**src/rtl/rob_commit_ctrl.sv**
```systemverilog
// In-order retirement sequencer beside the ROB: decides when the head may retire and
// emits a register-file commit, a store-memory handshake or a halt for each instruction.
module rob_commit_ctrl #(
  parameter int unsigned ROB_ADDR_SIZE  = 5,
  parameter int unsigned DEST_ADDR_SIZE = 4,
  parameter int unsigned INS_TYPE_SIZE  = 2,
  parameter int unsigned INS_STATE_SIZE = 1,
  parameter logic [INS_STATE_SIZE-1:0] FINISHED_STATE = INS_STATE_SIZE'(1),
  parameter int unsigned CNT_SIZE       = 16
) (
  input  logic                      clk,
  input  logic                      reset,
  input  logic [ROB_ADDR_SIZE-1:0]  head_id,
  input  logic [ROB_ADDR_SIZE-1:0]  tail_id,
  input  logic                      is_full,
  input  logic [INS_STATE_SIZE-1:0] head_state,
  input  logic [DEST_ADDR_SIZE-1:0] head_dest_addr,
  input  logic [INS_TYPE_SIZE-1:0]  head_ins_type,
  input  logic                      commit_stall,
  input  logic                      st_ack,
  output logic                      commit_head,
  output logic                      rf_commit_en,
  output logic [DEST_ADDR_SIZE-1:0] rf_commit_addr,
  output logic [ROB_ADDR_SIZE-1:0]  commit_rob_id,
  output logic                      st_req,
  output logic                      halted,
  output logic [CNT_SIZE-1:0]       retired_count
);

  localparam logic [INS_TYPE_SIZE-1:0] TYPE_ALU    = INS_TYPE_SIZE'(0);
  localparam logic [INS_TYPE_SIZE-1:0] TYPE_STORE  = INS_TYPE_SIZE'(1);
  localparam logic [INS_TYPE_SIZE-1:0] TYPE_BRANCH = INS_TYPE_SIZE'(2);
  localparam logic [INS_TYPE_SIZE-1:0] TYPE_HALT   = INS_TYPE_SIZE'(3);

  typedef enum logic [1:0] {
    RUN     = 2'd0,
    ST_WAIT = 2'd1,
    HALTED  = 2'd2
  } state_t;

  state_t              state;
  state_t              state_n;
  logic                st_req_n;
  logic                halted_n;
  logic [CNT_SIZE-1:0] retired_count_n;
  logic                rob_empty;
  logic                head_ready;

  // A full ROB has head==tail but still holds an eligible head entry.
  assign rob_empty  = (head_id == tail_id) && !is_full;
  assign head_ready = !rob_empty && (head_state == FINISHED_STATE) && !commit_stall;

  assign commit_rob_id  = head_id;
  assign rf_commit_addr = head_dest_addr;

  // Next-state and same-cycle commit decode.
  always_comb begin
    state_n      = state;
    st_req_n     = st_req;
    halted_n     = halted;
    commit_head  = 1'b0;
    rf_commit_en = 1'b0;

    if (!reset) begin
      case (state)
        RUN: begin
          if (head_ready) begin
            if (head_ins_type == TYPE_ALU) begin
              commit_head  = 1'b1;
              rf_commit_en = 1'b1;
            end else if (head_ins_type == TYPE_BRANCH) begin
              commit_head = 1'b1;
            end else if (head_ins_type == TYPE_STORE) begin
              st_req_n = 1'b1;
              state_n  = ST_WAIT;
            end else if (head_ins_type == TYPE_HALT) begin
              commit_head = 1'b1;
              halted_n    = 1'b1;
              state_n     = HALTED;
            end
          end
        end
        // The store already owns the head; external stalls no longer apply.
        ST_WAIT: begin
          st_req_n = 1'b1;
          if (st_ack) begin
            commit_head = 1'b1;
            st_req_n    = 1'b0;
            state_n     = RUN;
          end
        end
        HALTED: begin
          state_n = HALTED;
        end
        default: begin
          state_n  = RUN;
          st_req_n = 1'b0;
        end
      endcase
    end
  end

  // Saturating retirement counter for performance monitoring.
  always_comb begin
    retired_count_n = retired_count;
    if (commit_head && (retired_count != {CNT_SIZE{1'b1}})) begin
      retired_count_n = retired_count + CNT_SIZE'(1);
    end
  end

  always_ff @(posedge clk) begin
    if (reset) begin
      state         <= RUN;
      st_req        <= 1'b0;
      halted        <= 1'b0;
      retired_count <= '0;
    end else begin
      state         <= state_n;
      st_req        <= st_req_n;
      halted        <= halted_n;
      retired_count <= retired_count_n;
    end
  end

endmodule

```
**config.mk**
```make
export PLATFORM = asap7
export DESIGN_NAME = rob_commit_ctrl
export DESIGN_NICKNAME = d
export VERILOG_FILES = /design/src/rtl/rob_commit_ctrl.sv
export SDC_FILE = /design/constraint.sdc
export NUM_CORES = 1
export LEC_CHECK = 0
export BUFFER_PORTS_ARGS = -buffer_cell BUFx2_ASAP7_75t_R
export CORE_ASPECT_RATIO = 0.8
export CORE_UTILIZATION = 35
export CORNER = BC
export CTS_CLUSTER_SIZE = 8
export DETAILED_ROUTE_END_ITERATION = 10
export MAX_ROUTING_LAYER = M5
export PLACE_DENSITY = 0.7
export SYNTH_ARGS = -nofsm -noshare
export SYNTH_HDL_FRONTEND = slang
export SYNTH_SLANG_ARGS = --single-unit
export TNS_END_PERCENT = 1
```
**constraint.sdc**
```tcl
# times in ps, capacitances in fF
create_clock -name clk -period 230 [get_ports clk]
set_input_delay 11.5 -clock clk [delete_from_list [all_inputs] [get_ports clk]]
set_output_delay 11.5 -clock clk [all_outputs]
set_load 1 [all_outputs]
```
After elaboration in Yosys (flattened, before gate mapping)
Index checks and enable logic that the tools add are counted.
{ "op_classes": {"mux": 25, "bitwise_logic": 4, "n_reduce_logical": 12, "eq_ne": 13, "add_sub_neg": 1} }
{ "op_table": {"columns": ["cell", "n"], "rows": [
  ["adder 16 x 1 -> 16 bit (second input constant)", 1],
  ["two-way mux 1 bit", 16],
  ["!= test 16 bit (second input constant)", 1],
  ["two-way mux 2 bit", 6],
  ["!= test 2 bit (second input constant)", 5],
  ["AND reduction 5 bit", 2],
  ["equality test 2 bit (second input constant)", 3],
  ["one-hot mux 2 bit (3 select lines)", 1],
  ["AND reduction 6 bit", 1],
  ["equality test 5 bit", 1],
  ["equality test 2 x 1 -> 1 bit (second input constant)", 2],
  ["logical AND 1 bit", 4],
  ["logical NOT 2 bit", 2],
  ["NOT 1 bit", 4],
  ["logical NOT 1 bit", 3],
  ["!= test 3 bit (second input constant)", 1],
  ["one-hot mux 1 bit (3 select lines)", 1],
  ["one-hot mux 1 bit (2 select lines)", 1]
]} }
{ "word_totals": {"out_inout_bits": 29, "in_bits": 22, "ff_bits": 20} }

Depth between registers and ports, before layout
{ "depth": {"ltp_word": 9, "ltp_mapped": 7, "ltp_nobuf": 6} }

Worst setup path after synthesis
OpenSTA, ideal clock, no wires.
{ "synth_path": {"kind": "reg-to-reg", "start": "reg retired_count[3]", "end": "reg retired_count[7]", "n_path_buf": 0, "stages_incl_launch_ff": 7, "setup_time_ps": 10.1, "slack_ps": 14.5, "arrival_time_ps": 205.4, "path_cell_list": "DFFHQNx1 -> OR5x1 -> OR4x2 -> OR2x2 -> AND4x2 -> AO31x2 -> OA211x2"} }
{ "synth_between": {"elab_chain_cells": 2} }
{ "synth_lines": {"columns": ["element", "line", "source"], "rows": [
  ["from (decl)", "27", "output logic [CNT_SIZE-1:0] retired_count"],
  ["from (signal assigned)", "121", "retired_count <= retired_count_n;"],
  ["branches (longest 2 deep; another with adder 16 x 1 -> 16 bit)", null, null]
]} }
Parallel ways; which one is timed is not known.
A chain may end at the register's enable or synchronous reset.

Final worst setup path
{ "layout_path": {"start": "reg state[0]", "end": "out commit_head"} }
{ "layout_between": {"elab_chain_cells": 3} }
{ "layout_lines": {"columns": ["element", "line", "source"], "rows": [
  ["from (decl)", "41", "state_t state;"],
  ["from (signal assigned)", "118", "state <= state_n;"],
  ["equality test 2 x 1 -> 1 bit / logical NOT 2 bit (equally long branches)", "65", "case (state)"],
  ["one-hot mux 1 bit (2 select lines) (*)", "65", null],
  ["two-way mux 1 bit (*)", "64", "if (!reset) begin"],
  ["to (decl)", "21", "output logic commit_head,"]
]} }
Every way passes the cells marked *; elsewhere a longest branch is shown, timed or not.

==> results.toml <==
[pwr]
ir_worst_vdd_mv = 3.283
powerDensity_nw_per_um2 = 10550
power_mw = 0.2484
leakage_nw = 15.00

[route]
ant_nets = 0
drc = 0
vias = 1552
vias_per_cell = 6.208
dr.first_iter.drc_count = 26
dr.pass1.iters = 2
wirelength_um = 392
wl_per_cell_um = 1.568

[global_routing]
grt_pass1_vias = 1489
overflow = 0
grt_use_total_pct = 7.133
grt_max_degree = 17
grt-busiest-layer = "M2"
grt_use_m4_pct = 1.532
grt_pass1_wl_um = 628
grtUsagem2_pct = 13.28
grt_use_m3_pct = 9.698

[logic_synthesis]
synth.distinct_cells = 28
synth_top_area_cell = "DFFHQNx1"
syn_area_um2 = 18.94
synthTopCellsByArea = "DFFHQNx1 31%, INVx1 5.8%, BUFx2 5.4%, NAND2x1 4.6%, NOR2x1 4.6%"
synth_top_area_share_pct = 30.79
syn_area_per_cell_um2 = 0.1176
synth_cells = 161
ys_warn_count = 1
synthArstFlopShare_pct = 0
ys_ff_latch = 20
synthesis.nets = 183
synth_flop_cell = "DFFHQNx1"
seq_area_frac_synth_pct = 30.79

[floorplanning]
chipHeight_um = 8.579
die_area_um2 = 87.71
pin_count = 51
initial_utilization_pct = 35.84
fp.coreArea_um2 = 52.84
fp.dieW_um = 10.22
num_rows = 24

[clocking]
tritoncts = "done"
cts_sinks = 20
cts_setup_buffers = 0
cts-root-buf = "BUFx2"
ctsResizeCount = 0
ctsLongestPathBuffers = 2
cts_hold_buffers = 2
clkTransAtPathRegs_ps = 26
cts_max_level = 1
clock_latency_ps = 35
cts_buffers = 3

[sta]
setup_viol = 0
timing.fmax_ghz = 4.535
tns_ps = 0
period_needed_ps = 220.5
relSlewSlack_pct = 75.63
finalCritPeriodShare_pct = 95.87
setup_slack_ps = 9.491
rsz0062_at_grt = "no"
tightest_slew_ps = 77.99
finalHoldViolations = 0
skew_ps = 2.985
final_max_slew_viol_count = 0

[final_layout]
syn_to_final_growth_pct = 24.25
antenna_cells = 0
nFillCells = 296
nNetsFinal = 225
final_cell_mix = "47 x BUFx2, 25 x INVx1, 20 x DFFHQNx1"
layout_commonest_cell = "BUFx2"
drive_gt1_share_pct = 41.09

[worst_setup_path]
arrival_ps = 209
cp.required_ps = 219
cp-end-kind = "primary output"
crit_type = "reg -> out"
critPathLaunchType = "register"
worstPathMaxFanout = 10
rrSetupSlack_ps = 15

[placed_design]
place_ws_ps = 13.61
place_hpwl_um = 311.3
portBuffers = 42
place_congestion = 0.5498

[run_status]
status = "completed"

[flow_run]
cap_viol_max_count = 0

[hold_path]
hold_path.class = "in -> reg"
-- sequential cells by signal (all words and copies together), names as in the netlist --
| name | cells |
|---|---|
| halted | 1 |
| retired_count | 16 |
| st_req | 1 |
| state | 2 |
-- worst paths after layout --
path                                         from                 to  cells after the start
worst max-delay path                     state[0]        commit_head                      5
worst min-delay path             head_ins_type[1]             halted                      3
worst max register to register   retired_count[4]   retired_count[7]                      6
worst min register to register  retired_count[15]  retired_count[14]                      1
-- worst max-delay path, cell delays in order, from the launching register on --
cell      delay (ps)
DFFHQNx1          52
OA211x2           38
AOI21x1           32
BUFx6f            25
NOR2x1             9
BUFx2             16
-- stage by stage --
step	hold WS (ps)	instance area (um^2)	instances	utilization, %
6_report	3.325	23.53	250	44.54
5_1_grt	2.718	23.53	250	44.54
4_1_cts	2.930	23.53	250	44.54
3_5_place_dp	23.02	23.05	244	43.63
3_3_place_gp	23.02	23.05	244	43.63
2_1_floorplan	16.38	18.94	161	-
-- synthesized netlist by cell type (4+ instances only) --
cell type,count
OR3x1,9
DFFHQNx1,20
AND3x1,6
NAND2x1,10
INVx1,25
OA21x2,6
OR5x1,5
OA211x2,4
OAI21x1,6
AND4x1,6
AO21x1,6
NOR2x1,10
OR4x1,8
BUFx2,14
XNOR2x2,4
-- metal layers --
| layer | vias to the layer above | part of all wire, % | wire length [um] |
|---|---|---|---|
| M6 | 0 | 0 | 0 |
| M7 | - | 0 | 0 |
| M2 | 798 | 44 | 171 |
| M4 | 36 | 6.1 | 24 |
| M1 | 631 | - | - |
| M3 | 87 | 44 | 171 |
| M5 | 0 | 6.1 | 24 |
-- cell families (layout without fill, tap and decap cells) --
group | count (synthesis) | after routing | share of synthesized area (%)
and+or+nand+nor | 69 | 69 | 36.10
buffers and inverters | 39 | 80 | 11.16
AOI/OAI and AO/OA | 28 | 28 | 17.71
DFF | 20 | 20 | 30.79
xor gates and xnor gates | 5 | 5 | 4.234
-- final cells by class --
class                           count  area (um^2)  share of cell area (%)
Clock buffer                        4       0.3353                   1.425
Multi-Input combinational cell    102        10.99                   46.72
Sequential cell                    20        5.832                   24.78
Inverter                           25        1.094                   4.647
Timing Repair Buffer               51        3.878                   16.48
Tap cell                           48        1.400                   5.948
-- report_power, final --
part	internal, mW	switching, mW	total [mW]	leakage (nW)
clock network	0.0282	0.0420	0.0702	0.217
logic	0.0215	0.0226	0.0441	11.5
registers	0.133	0.00149	0.134	3.30
total	0.182	0.0661	0.248	15.0
(Power assumes the default switching activity.)
